===== config.mk =====
export PLATFORM = ihp-sg13g2
export DESIGN_NAME = lsu_flat
export DESIGN_NICKNAME = d
export VERILOG_FILES = /design/src/rtl/lsu_pkg.sv /design/src/rtl/lsu_if.sv /design/src/rtl/lsu_load_align.sv /design/src/rtl/lsu.sv /design/src/flat_wrapper.sv
export SDC_FILE = /design/constraint.sdc
export NUM_CORES = 1
export LEC_CHECK = 0
export ABC_CLOCK_PERIOD_IN_PS = 1100
export BUFFER_PORTS_ARGS = -buffer_cell sg13g2_buf_2
export CORE_ASPECT_RATIO = 0.8
export CORE_MARGIN = 20
export CORE_UTILIZATION = 45
export DETAILED_ROUTE_END_ITERATION = 8
export PLACE_DENSITY = 0.75
export SETUP_SLACK_MARGIN = 0.1
export SYNTH_ARGS = -nofsm -noshare
export SYNTH_HDL_FRONTEND = slang
export SYNTH_HIERARCHICAL = 1
export SYNTH_SLANG_ARGS = --single-unit

===== constraint.sdc =====
create_clock -name clk -period 1.1 [get_ports clk]
set_input_delay 0.165 -clock clk [delete_from_list [all_inputs] [get_ports clk]]
set_output_delay 0.165 -clock clk [all_outputs]
set_load 0.05 [all_outputs]

===== src/rtl/lsu_pkg.sv =====
// Shared definitions for the load/store unit: funct3 encodings, FSM states,
// and the store-lane alignment / legality helpers.
package lsu_pkg;

  localparam logic [2:0] F3_LB  = 3'b000;
  localparam logic [2:0] F3_LH  = 3'b001;
  localparam logic [2:0] F3_LW  = 3'b010;
  localparam logic [2:0] F3_LBU = 3'b100;
  localparam logic [2:0] F3_LHU = 3'b101;
  localparam logic [2:0] F3_SB  = 3'b000;
  localparam logic [2:0] F3_SH  = 3'b001;
  localparam logic [2:0] F3_SW  = 3'b010;

  typedef enum logic [2:0] {
    IDLE,
    REQ,
    WAIT,
    WB,
    FIN
  } lsu_state_t;

  typedef struct packed {
    logic [3:0]  wstrb;
    logic [31:0] wdata;
  } store_lane_t;

  // Byte enables follow the offset; data is replicated so every lane carries it.
  function automatic store_lane_t store_align(input logic [2:0]  funct3,
                                              input logic [1:0]  off,
                                              input logic [31:0] wdata);
    store_lane_t s;
    s.wstrb = '0;
    s.wdata = wdata;
    case (funct3)
      F3_SB: begin
        s.wstrb = 4'b0001 << off;
        s.wdata = {4{wdata[7:0]}};
      end
      F3_SH: begin
        s.wstrb = 4'b0011 << off;
        s.wdata = {2{wdata[15:0]}};
      end
      F3_SW: begin
        s.wstrb = 4'b1111;
        s.wdata = wdata;
      end
      default: ;
    endcase
    return s;
  endfunction

  function automatic logic op_legal(input logic store, input logic [2:0] funct3);
    if (store)
      return (funct3 == F3_SB) || (funct3 == F3_SH) || (funct3 == F3_SW);
    else
      return (funct3 == F3_LB) || (funct3 == F3_LH) || (funct3 == F3_LW) ||
             (funct3 == F3_LBU) || (funct3 == F3_LHU);
  endfunction

  // funct3[1:0] encodes the access size for both loads and stores.
  function automatic logic op_misaligned(input logic [2:0] funct3, input logic [1:0] off);
    return ((funct3[1:0] == 2'b01) && off[0]) ||
           ((funct3[1:0] == 2'b10) && (off != 2'b00));
  endfunction

endpackage


===== src/rtl/lsu_if.sv =====
// Word-addressed data-memory port: valid/ready request channel plus rvalid response.
interface lsu_if #(
  parameter int XLEN = 32
);
  logic            mem_req;
  logic            mem_ready;
  logic            mem_we;
  logic [XLEN-1:0] mem_addr;
  logic [3:0]      mem_wstrb;
  logic [XLEN-1:0] mem_wdata;
  logic            mem_rvalid;
  logic [XLEN-1:0] mem_rdata;

  modport master (
    output mem_req, mem_we, mem_addr, mem_wstrb, mem_wdata,
    input  mem_ready, mem_rvalid, mem_rdata
  );

  modport slave (
    input  mem_req, mem_we, mem_addr, mem_wstrb, mem_wdata,
    output mem_ready, mem_rvalid, mem_rdata
  );
endinterface


===== src/rtl/lsu_load_align.sv =====
// Combinational load-data extraction: selects the byte/half by offset and
// sign- or zero-extends according to funct3.
module lsu_load_align
  import lsu_pkg::*;
#(
  parameter int XLEN = 32
) (
  input  logic [XLEN-1:0] rdata,
  input  logic [2:0]      funct3,
  input  logic [1:0]      off,
  output logic [XLEN-1:0] data
);

  logic [7:0]  byte_sel;
  logic [15:0] half_sel;

  always_comb begin
    byte_sel = rdata[{off, 3'b000} +: 8];
    half_sel = off[1] ? rdata[31:16] : rdata[15:0];
    case (funct3)
      F3_LB:   data = {{(XLEN-8){byte_sel[7]}}, byte_sel};
      F3_LH:   data = {{(XLEN-16){half_sel[15]}}, half_sel};
      F3_LBU:  data = {{(XLEN-8){1'b0}}, byte_sel};
      F3_LHU:  data = {{(XLEN-16){1'b0}}, half_sel};
      default: data = rdata;
    endcase
  end

endmodule


===== src/rtl/lsu.sv =====
// Multi-cycle RV32I load/store unit: one operation at a time, aligned store
// lanes, extended load data written back to the register file.
module lsu
  import lsu_pkg::*;
#(
  parameter int XLEN     = 32,
  parameter int MAX_WAIT = 255
) (
  input  logic            clk,
  input  logic            rst_n,
  input  logic            op_valid,
  output logic            op_ready,
  input  logic            op_store,
  input  logic [2:0]      op_funct3,
  input  logic [XLEN-1:0] op_addr,
  input  logic [XLEN-1:0] op_wdata,
  input  logic [4:0]      op_rd,
  output logic            done,
  output logic            err,
  lsu_if.master           mem,
  output logic            wb_en,
  output logic [4:0]      wb_reg,
  output logic [XLEN-1:0] wb_data
);

  localparam int CW = $clog2(MAX_WAIT + 1);
  localparam logic [CW-1:0] CNT_LAST = CW'(MAX_WAIT - 1);

  lsu_state_t      state_q, state_d;
  logic            store_q;
  logic [2:0]      funct3_q;
  logic [1:0]      off_q;
  logic [4:0]      rd_q;
  logic            err_q;
  logic [XLEN-1:0] addr_q;
  logic [3:0]      wstrb_q;
  logic [XLEN-1:0] wdata_q;
  logic [CW-1:0]   cnt_q;
  logic [XLEN-1:0] wb_data_q;
  logic [XLEN-1:0] ld_data;
  logic            op_bad;
  logic            accept;
  logic            timeout;
  store_lane_t     lane;

  always_comb begin
    lane    = store_align(op_funct3, op_addr[1:0], op_wdata);
    op_bad  = !op_legal(op_store, op_funct3) || op_misaligned(op_funct3, op_addr[1:0]);
    accept  = (state_q == IDLE) && op_valid;
    timeout = (state_q == WAIT) && !mem.mem_rvalid && (cnt_q == CNT_LAST);
  end

  lsu_load_align #(.XLEN(XLEN)) u_load_align (
    .rdata  (mem.mem_rdata),
    .funct3 (funct3_q),
    .off    (off_q),
    .data   (ld_data)
  );

  always_ff @(posedge clk or negedge rst_n) begin
    if (!rst_n) state_q <= IDLE;
    else        state_q <= state_d;
  end

  always_comb begin
    state_d = state_q;
    case (state_q)
      IDLE: if (op_valid) state_d = op_bad ? FIN : REQ;
      REQ:  if (mem.mem_ready) state_d = store_q ? FIN : WAIT;
      WAIT: begin
        if (mem.mem_rvalid) state_d = WB;
        else if (timeout)   state_d = FIN;
      end
      WB:      state_d = IDLE;
      FIN:     state_d = IDLE;
      default: state_d = IDLE;
    endcase
  end

  always_ff @(posedge clk or negedge rst_n) begin
    if (!rst_n) begin
      store_q   <= 1'b0;
      funct3_q  <= '0;
      off_q     <= '0;
      rd_q      <= '0;
      err_q     <= 1'b0;
      addr_q    <= '0;
      wstrb_q   <= '0;
      wdata_q   <= '0;
      cnt_q     <= '0;
      wb_data_q <= '0;
    end else begin
      if (accept) begin
        store_q  <= op_store;
        funct3_q <= op_funct3;
        off_q    <= op_addr[1:0];
        rd_q     <= op_rd;
        err_q    <= op_bad;
        addr_q   <= {op_addr[XLEN-1:2], 2'b00};
        wstrb_q  <= op_store ? lane.wstrb : '0;
        wdata_q  <= op_store ? lane.wdata : '0;
      end
      if (state_q == REQ)       cnt_q <= '0;
      else if (state_q == WAIT) cnt_q <= cnt_q + 1'b1;
      if (timeout) err_q <= 1'b1;
      if ((state_q == WAIT) && mem.mem_rvalid) wb_data_q <= ld_data;
    end
  end

  always_comb begin
    op_ready      = (state_q == IDLE);
    mem.mem_req   = (state_q == REQ);
    mem.mem_we    = store_q;
    mem.mem_addr  = addr_q;
    mem.mem_wstrb = wstrb_q;
    mem.mem_wdata = wdata_q;
    done          = (state_q == WB) || (state_q == FIN);
    err           = (state_q == FIN) && err_q;
    wb_en         = (state_q == WB) && (rd_q != 5'd0);
    wb_reg        = rd_q;
    wb_data       = wb_data_q;
  end

endmodule


===== src/flat_wrapper.sv =====
// flat-port wrapper written by rule: the top's interface ports become plain ports
module lsu_flat import lsu_pkg::*;
#(
  parameter int XLEN     = 32,
  parameter int MAX_WAIT = 255
)
  (clk, rst_n, op_valid, op_ready, op_store, op_funct3, op_addr, op_wdata, op_rd, done, err, wb_en, wb_reg, wb_data, mem_mem_req, mem_mem_we, mem_mem_addr, mem_mem_wstrb, mem_mem_wdata, mem_mem_ready, mem_mem_rvalid, mem_mem_rdata);
  lsu_if #(.XLEN(XLEN)) mem_i ();
  input  logic clk;
  input  logic rst_n;
  input  logic op_valid;
  output logic op_ready;
  input  logic op_store;
  input  logic [2:0] op_funct3;
  input  logic [XLEN-1:0] op_addr;
  input  logic [XLEN-1:0] op_wdata;
  input  logic [4:0] op_rd;
  output logic done;
  output logic err;
  output logic wb_en;
  output logic [4:0] wb_reg;
  output logic [XLEN-1:0] wb_data;
  output wire logic [$bits(mem_i.mem_req)-1:0] mem_mem_req;
  output wire logic [$bits(mem_i.mem_we)-1:0] mem_mem_we;
  output wire logic [$bits(mem_i.mem_addr)-1:0] mem_mem_addr;
  output wire logic [$bits(mem_i.mem_wstrb)-1:0] mem_mem_wstrb;
  output wire logic [$bits(mem_i.mem_wdata)-1:0] mem_mem_wdata;
  input wire logic [$bits(mem_i.mem_ready)-1:0] mem_mem_ready;
  input wire logic [$bits(mem_i.mem_rvalid)-1:0] mem_mem_rvalid;
  input wire logic [$bits(mem_i.mem_rdata)-1:0] mem_mem_rdata;
  assign mem_mem_req = mem_i.mem_req;
  assign mem_mem_we = mem_i.mem_we;
  assign mem_mem_addr = mem_i.mem_addr;
  assign mem_mem_wstrb = mem_i.mem_wstrb;
  assign mem_mem_wdata = mem_i.mem_wdata;
  assign mem_i.mem_ready = mem_mem_ready;
  assign mem_i.mem_rvalid = mem_mem_rvalid;
  assign mem_i.mem_rdata = mem_mem_rdata;
  lsu #(.XLEN(XLEN), .MAX_WAIT(MAX_WAIT)) u_core (.clk(clk), .rst_n(rst_n), .op_valid(op_valid), .op_ready(op_ready), .op_store(op_store), .op_funct3(op_funct3), .op_addr(op_addr), .op_wdata(op_wdata), .op_rd(op_rd), .done(done), .err(err), .mem(mem_i), .wb_en(wb_en), .wb_reg(wb_reg), .wb_data(wb_data));
endmodule

Yosys cells after proc, flatten, opt, wreduce, memory -nomap -nowiden
Cells that the tools add are included.
W data, S select, Z words.
{"block": "word_totals", "register_bits": 121, "in_bits": 110, "wordCells": 74}
{"block": "op_classes", "addsub": 1, "eq_ne": 17, "shift": 3, "n_mux": 17, "reduce_logical": 25}
{"cell": "$pmux W32 S4", "n": 1}
{"cell": "$pmux W36 S3", "n": 1}
{"cell": "$mux W32", "n": 1}
{"cell": "$shiftx A32 B6 Y8", "n": 1}
{"cell": "$mux W3", "n": 6}
{"cell": "$mux W16", "n": 1}
{"cell": "$mux W8", "n": 2}
{"cell": "$eq A3 B3 Y1 const B", "n": 5}
{"cell": "$eq A3 B1 Y1 const B", "n": 3}
{"cell": "$eq A3 B2 Y1 const B", "n": 3}
{"cell": "$logic_not A3 Y1", "n": 3}
{"cell": "$pmux W3 S3", "n": 1}
{"cell": "$add A8 B1 Y8 const B", "n": 1}
{"cell": "$eq A8 B8 Y1 const B", "n": 1}
{"cell": "$logic_and A1 B1 Y1", "n": 8}
{"cell": "$logic_or A1 B1 Y1", "n": 7}
{"cell": "$reduce_bool A2 Y1", "n": 3}
{"cell": "$reduce_bool A5 Y1", "n": 1}
{"cell": "$mux W4", "n": 1}
{"cell": "$shl A1 B2 Y4 const A", "n": 1}
{"cell": "$shl A2 B2 Y4 const A", "n": 1}
{"cell": "$mux W1", "n": 3}
{"cell": "$ne A3 B2 Y1 const B", "n": 1}
{"cell": "$reduce_and A3 Y1", "n": 1}
{"cell": "other kinds (5)", "n": 6}

Depth between registers and ports, before layout
Gate-level depths: netlist of the first run.
{"block": "logic_depth", "word_depth": 11, "ltp_mapped": 8}

Modules after synthesis
The synthesis of the first run kept the hierarchy.
{"module": "lsu", "instances": 1, "cells_each": 455, "area_each_um2": 9948.2, "seq_area_each_um2": 5927.6}
{"module": "lsu_load_align", "instances": 1, "cells_each": 127, "area_each_um2": 1216.9, "seq_area_each_um2": 0.0}

Worst setup path before layout of the first run
OpenSTA, ideal clock, no wires.
{"block": "synth_timing", "kind": "reg2out", "start": "reg u_core.rd_q[3] (netlist: u_core/wb_reg[3])", "end": "out wb_en", "arrival_ns": 1.153, "t_required_ns": 0.935, "setup_slack_ns": -0.218, "path_stages_with_launch": 4, "cell_sequence": "dfrbpq_1 > nor4_1 > nor2b_1 > nor4_1"}
{"block": "synth_via", "elab_chain_len": 2}
{"element": "from (decl)", "line": "lsu.sv:33", "rtl": "logic [4:0] rd_q;"}
{"element": "from (signal assigned)", "line": "lsu.sv:97", "rtl": "rd_q <= op_rd;"}
{"element": "$reduce_bool A5 Y1", "line": "lsu.sv:119", "rtl": "wb_en = (state_q == WB) && (rd_q != 5'd0);"}
{"element": "$logic_and A1 B1 Y1", "line": "lsu.sv:119"}
{"element": "to (decl)", "line": "flat_wrapper.sv:20", "rtl": "output logic wb_en;"}
No other way between the ends.

Worst setup path after layout of the first run
{"block": "layout_timing", "start": "reg u_core.state_q[0]", "end": "reg u_core.cnt_q[0]"}
{"block": "layout_via", "elab_chain_len": 2, "elab_cells_between_ends": 4}
{"element": "from (decl)", "line": "lsu.sv:29", "rtl": "lsu_state_t state_q, state_d;"}
{"element": "from (signal assigned)", "line": "lsu.sv:62", "rtl": "else state_q <= state_d;"}
{"element": "$eq A3 B1 Y1 or $eq A3 B2 Y1 (tied branches)", "line": "lsu.sv:103, lsu.sv:104"}
{"element": "$mux W8 or $reduce_bool A2 Y1 (tied branches)"}
{"element": "to (signal assigned)", "line": "lsu.sv:104", "rtl": "else if (state_q == WAIT) cnt_q <= cnt_q + 1'b1;"}
{"element": "to (decl)", "line": "lsu.sv:38", "rtl": "logic [CW-1:0] cnt_q;"}
Several ways; a longest one is shown, not always the timed one.
A chain may end at the register's enable or synchronous reset.

==> results.md, run 1 <==
* Status: finished, violations left
* Failing checks: max-fanout violations, negative setup slack
* Compound-gate portion of the synthesized area at 10.6%
* Number of global-route vias before repair at between 6000 and 7000
* Netlist cell types at 35
* Area delta synth->final at 55.0%
* GR peak layer: Metal2
* Grt ovf at 0
* Post-DP HPWL at between 20000 and 25000 µm
* Total power at 0.0263 W
* Metal4 Routed Length at around 1200 µm
* # rows at 36
* GPL Wtd Cong at just over 0.6
* ANT cells at 0
* Unrepaired setup endpoints after global routing: true
* Largest net degree at the start of global routing at 17
* Share of layout cells above drive strength 1 at roughly two fifths
* R2R setup slack at -0.15 ns
* Total global-route track usage at 10.1%
* Hold path cells at 3
* Cell taking the most area after synthesis: dfrbpq_1
* Initial DRC count at ~340
* Crit end category: flop
* Main combinational cell family by area after synthesis: multiplexers
* Standby leakage power at between 600 and 700 nW
* Worst hold path class: in2reg
* Pins over their fanout limit at 1
* CP Data Arrival Time at ~1.5 ns
* Post-Synthesis Cells at approximately 580
* Setup ws final at -0.146 ns
* Slew HR at between 80% and 90%
* FF-to-FF Start: u_core/state_q[0]
* Clock root buffer: buf_8
* Setup WS pre-CTS at -0.0135 ns
* Most common cell after layout, fill and taps aside: buf_2
* Storage element area at 0.00595 mm²
* Synth top area cells: dfrbpq_1 53%, mux2_1 15%, o21ai_1 4.6%
* Setup TNS at -3.34 ns
* Vias after detailed routing at 5817
* Drt first pass iters at 5
* Clk Latency, worst-skew pair at 0.37 ns
* Peak VDD IR at about 35 mV
* Yosys warning count at 5
* Min cycle time layout at around 1.2 ns
* CTS tree: done
* Clock sinks at 121
* Slew @ Worst Pin at approximately 0.25 ns
* Fin cells at about 990
* I/O pin total at 221
* CP required at between 1 and 1.5 ns
* Pwr/cell area at 1520 mW/mm²
* Post-Syn Area at ~0.011 mm²
* Fillers at between 900 and 1000
* Startpoint Class: flop
* Yosys top cell area share at between 50 and 60%
* DR vias/cell at between 5 and 6
* Die footprint at approximately 0.039 mm²
* TritonCTS Buffers at 49
* Register bit total from synthesis at between 100 and 150
* Worst Hold Launch: op_wdata[7]
* Register area share after synthesis at about 53%
* Antenna violations before repair at 0
* Initial Utilization at approximately 47%
* Die W at between 200 and 250 µm
* Multi-input gate area at roughly 0.0046 mm²
* Skew final at about 0.009 ns
* Period utilization at 113%
* Hold Path End: u_core/mem.mem_wdata[7]
* Global routing Metal3 resource utilization at 15.9%
* Longest Clk Path Bufs at 3
* First-pass GRT wire length at about 45000 µm
* Max Cap Viol at 0
* Slew Limit Fails at 0
* Htree depth at 5
* Metal3 wire len at about 13000 µm
* Post-Place Cells at roughly 840
* Avg Inst Size Synth at about 19 µm²
* Setup violators final at 77
* Worst-path maximum fanout at 5
* Hold Slack at roughly 0.034 ns
* Peak Freq at 803 MHz
* Core ar. at 0.0239 mm²
* Post-synthesis simple-gate area fraction at approximately an eighth
* Number of buffers inserted by port buffering at about 220
* Crit Path Class: reg2reg
* # nets final at approximately 1100
* TAP cells at 0
* Commonest cells after routing, fill and taps aside: 235 x buf_2, 108 x dfrbpq_1, 93 x mux2_1
* WL Metal2 at 16600 µm
* Hold Vio Cnt, Final at 0
* Routed wire per std cell at roughly 31 µm
* Die H at 181 µm
* Reg clk slew, reported paths at 0.02 ns
* DRT Wirelength at about 31000 µm
* Xor-xnor portion of the synthesized cell area at 0.650%
* Metal4 Use GR at less than 1%
* Routing usage on Metal2 at approximately 25%
* Post-DRT Antenna Nets at 0
* # DRC at 0
* R2r worst-path depth at 13
* Reg2reg end: u_core/cnt_q[0]
* Mux share of post-synthesis cell area at 15.1%
## cell families after synthesis
group                     after synthesis
and+or+nand+nor                       168
DFF                                   121
AOI/OAI and AO/OA                     118
muxes                                  93
buffers and inverters                  76
xor gates and xnor gates                5
other                                   1
## cells in the mapped netlist
library cell,n
dfrbpq_1,121
mux2_1,93
nand2_1,70
o21ai_1,57
inv_1,31
a21oi_1,24
nor2b_1,21
a21o_1,17
a22oi_1,17
buf_4,16
nand2b_1,16
nor2_1,16
buf_1,10
nand3_1,9
buf_2,8
buf_8,8
nand3b_1,7
nor3_1,5
nor4_1,5
xor2_1,5
nand4_1,4
a221oi_1,3
nor2b_2,3
and2_1,2
buf_16,2
nor2_2,2
nor3_2,2
and3_1,1
and4_1,1
inv_2,1
nand2_2,1
nand2b_2,1
or2_1,1
or3_1,1
tielo,1
## routing by layer
metal / share of wire [%] / vias up
Metal1: - / 2917
Metal2: 54 / 2712
Metal3: 42 / 184
Metal4: 3.8 / 4
Metal5: 0.065 / -
## how the worst max path moves through the flow
stage,from,endpoint,slack [ns],cells past startpoint
3_5_place_dp,u_core/off_q[1],u_core/wb_data[8],-0.01,7
6_report,u_core/state_q[0],u_core/cnt_q[0],-0.15,13
4_1_cts,u_core/state_q[1],err,-0.09,4
3_3_place_gp,u_core/off_q[1],u_core/wb_data[12],0.04,7
5_1_grt,u_core/state_q[0],u_core/cnt_q[0],-0.21,13
2_1_floorplan,u_core/state_q[0],u_core/mem.mem_wstrb[1],-0.10,7
## report_power, final
part           internal, W  switching, W
clock network      0.00432       0.00171
registers          0.00869      0.000858
logic              0.00477       0.00595
## metrics by stage
stage | instance area (µm²) | utilization [%]
global route | 17300 | 72.4
CTS | 16600 | 69.5
finish | 17300 | 72.4
global placement | 13200 | 55.4
floorplan | 11200 | -
detailed placement | 13200 | 55.4
## worst max-delay path, stage by stage (launching register included)
cell,delay (ns)
dfrbpq_2,0.20
buf_8,0.09
nor2_2,0.10
buf_1,0.09
buf_1,0.06
buf_1,0.06
buf_1,0.07
buf_1,0.07
buf_1,0.06
buf_1,0.06
buf_1,0.06
buf_1,0.07
o21ai_1,0.08
o21ai_1,0.05
## what timing repair did
action | 4_1_cts | 5_1_grt
endpoints found under the setup margin | 93 | 126
hold buffers | 34 | 2
pin swaps | 31 | 20
setup buffers | 38 | 24
endpoints found under the hold margin | 34 | 2
resized for setup | 124 | 65
## final cells by class
cell class | instances | share of cell area [%]
timing repair buffer | 397 | 28.9
tie | 2 | 0.0838
multi-input combinational | 384 | 26.7
inverter | 32 | 1.06
clock buffer | 49 | 8.69
sequential | 121 | 34.4
clock inverter | 7 | 0.220
No activity file was read; power rests on OpenSTA's default activity.
==> run 2: changes to the inputs <==
BUFFER_PORTS_ARGS = default   (was -buffer_cell sg13g2_buf_2)
DONT_BUFFER_PORTS = 1   (was default)
PLACE_DENSITY = default   (was 0.75)
==> run 2 against run 1 <==
Net effect:
- count of clock-buffer cells in the layout grew 1
- the flow finishes with violations (negative hold slack, max-fanout violations, negative setup slack)
- register-to-register slack gained 0.11 ns
- critical path depth shrank 9
- critical path type is now reg2out
- utilization shrank 6.0 points
==> results.md, run 2 (synthesized netlist as in run 1, its figures left out) <==
* WP buf/inv at 3
* Die W at approximately 220 µm
* Peak Freq at 836 MHz
* Initial DRC count at 349
* Number of buffers inserted by port buffering at 0
* DR vias/cell at 6.55
* CP delay by family, top: buffers and inverters
* Min cycle time layout at between 1 and 1.5 ns
* Unrepaired setup endpoints after global routing: true
* Skew final at roughly 0.012 ns
* Slew Limit Fails at 0
* WL Metal2 at 16500 µm
* Peak VDD IR at about 14 mV
* Clock root buffer: buf_8
* Pwr/cell area at about 1600 mW/mm²
* Slowest-stage cell, CP: dfrbpq_2
* Setup violators final at 30
* First-pass GRT wire length at ~42000 µm
* Placed cell area at about 0.011 mm²
* Hold Vio Cnt, Final at 57
* I/O pin total at 221
* DRT Wirelength at between 30000 and 40000 µm
* CTS tree: done
* Most frequent CP cell: buf_8
* # DRC at 0
* Crit Path Class: reg2out
* Total global-route track usage at about a tenth
* CP required at approximately 0.94 ns
* Hold Slack at -0.0731 ns
* Setup ws final at -0.0956 ns
* Metal3 wire len at roughly 14000 µm
* Post-DRT Antenna Nets at 0
* # rows at 36
* Commonest cells after routing, fill and taps aside: 109 x dfrbpq_1, 93 x mux2_1, 87 x dlygate4sd3_1
* Post-DP HPWL at roughly 20000 µm
* Total power at about 0.025 W
* TAP cells at 0
* Failing checks: negative hold slack, max-fanout violations, negative setup slack
* Largest net degree at the start of global routing at just under 90
* Die H at between 150 and 200 µm
* Share of layout cells above drive strength 1 at 24.0%
* Cell breakdown of the critical path: buf_8, buf_2, nor4_2, buf_8
* Pins over their fanout limit at 2
* Most common cell after layout, fill and taps aside: dfrbpq_1
* TritonCTS Buffers at between 40 and 50
* Standby leakage power at just under 700 nW
* Htree depth at 5
* Grt ovf at 0
* Max Cap Viol at 0
* Longest Clk Path Bufs at 3
* Vias after detailed routing at around 5300
* Slew @ Worst Pin at roughly 0.81 ns
* Area delta synth->final at 42.2%
* Drt first pass iters at 4
* Clock sinks at ~120
* Worst-path maximum fanout at 5
* Die footprint at 0.0391 mm²
* Status: finished, violations left
* Startpoint Class: flop
* Worst hold path class: in2async
* # nets final at between 900 and 1000
* Final instance area at between 0.015 and 0.02 mm²
* Metal4 Routed Length at 757 µm
* GPL Wtd Cong at 0.591
* Core ar. at 0.0239 mm²
* Antenna violations before repair at 0
* Reg clk slew, reported paths at about 0.020 ns
* Crit end category: output port
* CP Data Arrival Time at between 1 and 1.5 ns
* Slew HR at about two thirds
* ANT cells at 0
* Number of global-route vias before repair at around 5300
* Max incr delay on CP at 0.19 ns
* Clk Latency, worst-skew pair at between 0.3 and 0.4 ns
* Period utilization at 109%
* Initial Utilization at ~47%
* Routed wire per std cell at roughly 38 µm
## run 2: cell count changes in the layout (fill, tap and decap cells not counted), sizes merged
cell	change
dlygate4sd3	+51
buf	-234
## run 2: per-stage QoR
| step | worst slack (ns) | instances | setup TNS (ns) | hold slack (ns) | utilization (%) |
|---|---|---|---|---|---|
| after floorplan | -0.100 | 583 | -5.77 | 0.262 | - |
| after global placement | 0.0323 | 613 | 0 | 0.279 | 46.9 |
| after detailed placement | -0.0364 | 613 | -0.179 | 0.281 | 46.9 |
| after CTS | -0.111 | 768 | -2.78 | 0.00351 | 61.2 |
| after global routing | -0.161 | 809 | -3.45 | 0.00222 | 66.4 |
| final | -0.0956 | 809 | -0.605 | -0.0731 | 66.4 |
## run 2: power breakdown
part	internal (W)	total [W]	switching, W
Clock	0.00433	0.00605	0.00172
Sequential	0.00869	0.0123	0.00364
Combinational	0.00378	0.00653	0.00275
## run 2: area by class of cell
class / count / area (µm²)
Clock inverter: 7 / 38.1
Multi-Input combinational cell: 384 / 4610
Tie cell: 2 / 14.5
Clock buffer: 50 / 1510
Sequential cell: 121 / 5950
Fill cell: 1017 / 8030
Inverter: 32 / 180
Timing Repair Buffer: 213 / 3570
## run 2: worst register-to-register path, delay by kind of cell, from the launching register on
family,cells,stage delay (ns)
buffers and inverters,5,0.41
AND/OR/NAND/NOR,2,0.28
flip-flops,1,0.19
multiplexers,1,0.14
## run 2: per-layer routing
metal / share of wire (%) / GRT usage, % / vias to the layer above
Metal1: - / - / 2550
Metal2: 54 / 24.0 / 2583
Metal3: 44 / 15.7 / 163
Metal4: 2.5 / 0 / 0
Metal5: 0 / 0 / -
## run 2: repair_timing
item                                   CTS  global route
resized for setup                       79            97
setup endpoints to repair              113           129
hold buffers                            75            12
setup buffers                           23            22
endpoints found under the hold margin  112            13
pin swaps                               16            38
## run 2: worst paths after layout
| check | startpoint | endpoint | slack, ns | depth (start not counted) |
|---|---|---|---|---|
| max | u_core/state_q[2] | wb_en | -0.1 | 4 |
| min | rst_n | u_core/mem.mem_wstrb[0] | -0.07 | 0 |
| max reg2reg | u_core/state_q[2] | u_core/mem.mem_addr[14] | -0.04 | 8 |
| min reg2reg | u_core/wb_data[23] | u_core/wb_data[23] | 0.32 | 1 |
| max in group asynchronous | rst_n | u_core/mem.mem_addr[13] | 0.06 | 1 |
| min in group clk | op_addr[1] | u_core/mem.mem_wstrb[2] | 0.02 | 4 |
==> run 3: changes to the inputs <==
MAX_ROUTING_LAYER = Metal4   (was default)
==> run 3 against run 2 <==
Net effect:
- the flow still finishes with violations (negative hold slack, max-fanout violations, negative setup slack)
- fmax grew 0.44%
- global-route usage grew 3.8 points
- sequential share of layout area is essentially flat
- hold slack gained 0.0046 ns
- worst setup slack gained 0.0052 ns
- sequential cell count is the same
==> results.md, run 3 (synthesized netlist as in run 1, its figures left out) <==
* Number of global-route vias before repair at between 5000 and 6000
* I/O pin total at ~220
* Total global-route track usage at 13.4%
* Die footprint at about 0.039 mm²
* Htree depth at 5
* TritonCTS Buffers at 49
* Slowest-stage cell, CP: dfrbpq_2
* Peak VDD IR at roughly 14 mV
* Drt first pass iters at 4
* TAP cells at 0
* Setup ws final at -0.0904 ns
* Worst-path maximum fanout at 5
* Hold Slack at -0.0686 ns
* Skew final at about 0.013 ns
* Clock sinks at 121
* R2R setup slack at -0.05 ns
* Post-DP HPWL at approximately 20000 µm
* Vias after detailed routing at approximately 5300
* Min cycle time layout at 1.19 ns
* Worst hold path class: in2async
* Grt ovf at 0
* Initial DRC count at ~330
* Standby leakage power at between 600 and 700 nW
* CP required at roughly 0.94 ns
* First-pass GRT wire length at approximately 43000 µm
* FF-to-FF Start: u_core/state_q[1]
* Slew HR at between 70 and 80%
* # nets final at between 900 and 1000
* DRT Wirelength at 30700 µm
* Max Cap Viol at 0
* R2r worst-path depth at 8
* Setup violators final at 34
* Final Util at between 60% and 70%
* Status: finished, violations left
* CP delay by family, top: buffers and inverters
* Longest Clk Path Bufs at 3
* Max incr delay on CP at between 0.15 and 0.2 ns
* Post-DRT Antenna Nets at 0
* Initial Utilization at 46.7%
* Share of layout cells above drive strength 1 at a little under a quarter
* Clock root buffer: buf_8
* Crit Path Class: reg2out
* Core ar. at about 0.024 mm²
* CTS tree: done
* Pwr/cell area at about 1600 mW/mm²
* Most common cell after layout, fill and taps aside: dfrbpq_1
* Number of buffers inserted by port buffering at 0
* Antenna violations before repair at 0
* DR vias/cell at approximately 6.6
* Slew Limit Fails at 0
* Slew @ Worst Pin at between 0.6 and 0.7 ns
* Failing checks: negative hold slack, max-fanout violations, negative setup slack
* Cell breakdown of the critical path: buf_8, buf_2, nor4_2, buf_8
* Largest net degree at the start of global routing at 89
* # rows at 36
* Unrepaired setup endpoints after global routing: true
* GPL Wtd Cong at ~0.74
* Die W at 216 µm
* Die H at approximately 180 µm
* ANT cells at 0
* Peak Freq at 840 MHz
* Crit end category: output port
* # DRC at 0
* CP Data Arrival Time at slightly above 1 ns
* Most frequent CP cell: buf_8
* Reg2reg end: u_core/mem.mem_addr[14]
* Reg clk slew, reported paths at 0.02 ns
* Hold Vio Cnt, Final at 67
* Clk Latency, worst-skew pair at ~0.37 ns
* Pins over their fanout limit at 2
* Commonest cells after routing, fill and taps aside: 109 x dfrbpq_1, 93 x mux2_1, 86 x dlygate4sd3_1
* Area delta synth->final at 42.0%
* WP buf/inv at 3
* Period utilization at 108%
* Startpoint Class: flop
* Routed wire per std cell at ~38 µm
run 3: cell type report:
type,instances,area (µm²)
clock buffer,50,1510
clock inverter,7,38.1
fill,1020,8050
inverter,32,180
multi-input combinational,384,4610
sequential,121,5950
tie,2,14.5
timing repair buffer,212,3550
run 3: per-stage QoR:
| stage | setup TNS, ns | cell area, µm² | power [W] | instances | setup WS, ns |
|---|---|---|---|---|---|
| 4_1_cts | -2.78 | 14600 | 0.0236 | 768 | -0.111 |
| 2_1_floorplan | -5.77 | 11200 | 0.0154 | 583 | -0.100 |
| 5_1_grt | -3.40 | 15900 | 0.0258 | 808 | -0.161 |
| 6_report | -0.768 | 15900 | 0.0249 | 808 | -0.0904 |
| 3_3_place_gp | 0 | 11200 | 0.0163 | 613 | 0.0323 |
| 3_5_place_dp | -0.179 | 11200 | 0.0165 | 613 | -0.0364 |
run 3: routing by layer:
metal / wire (µm) / share of wire [%] / vias to the layer above / global-route usage, %
Metal5: 0 / 0 / - / -
Metal4: 925 / 3.0 / 0 / 0
Metal3: 13400 / 44 / 192 / 15.7
Metal2: 16400 / 53 / 2588 / 23.9
Metal1: - / - / 2548 / -
run 3: where the power goes:
part           total [W]  switching (W)  internal (W)
logic            0.00652        0.00274       0.00378
registers         0.0123        0.00364       0.00869
clock network    0.00605        0.00172       0.00433
total             0.0249        0.00810        0.0168
run 3: how the worst max path moves through the flow:
stage	from	end	slack [ns]	cells past startpoint
final	u_core/state_q[2]	wb_en	-0.09	4
after global routing	u_core/state_q[2]	wb_en	-0.16	4
after CTS	u_core/wb_reg[1]	wb_en	-0.11	4
after detailed placement	u_core/off_q[0]	u_core/wb_data[2]	-0.04	6
after global placement	u_core/state_q[2]	u_core/wb_data[17]	0.03	6
after floorplan	u_core/state_q[0]	u_core/mem.mem_wstrb[1]	-0.10	7
run 3: timing repair:
item,4_1_cts,5_1_grt
hold endpoints to repair,112,30
setup buffers,23,22
gates resized for setup,79,96
setup endpoints to repair,113,125
pin swaps,16,38
hold buffers,75,11
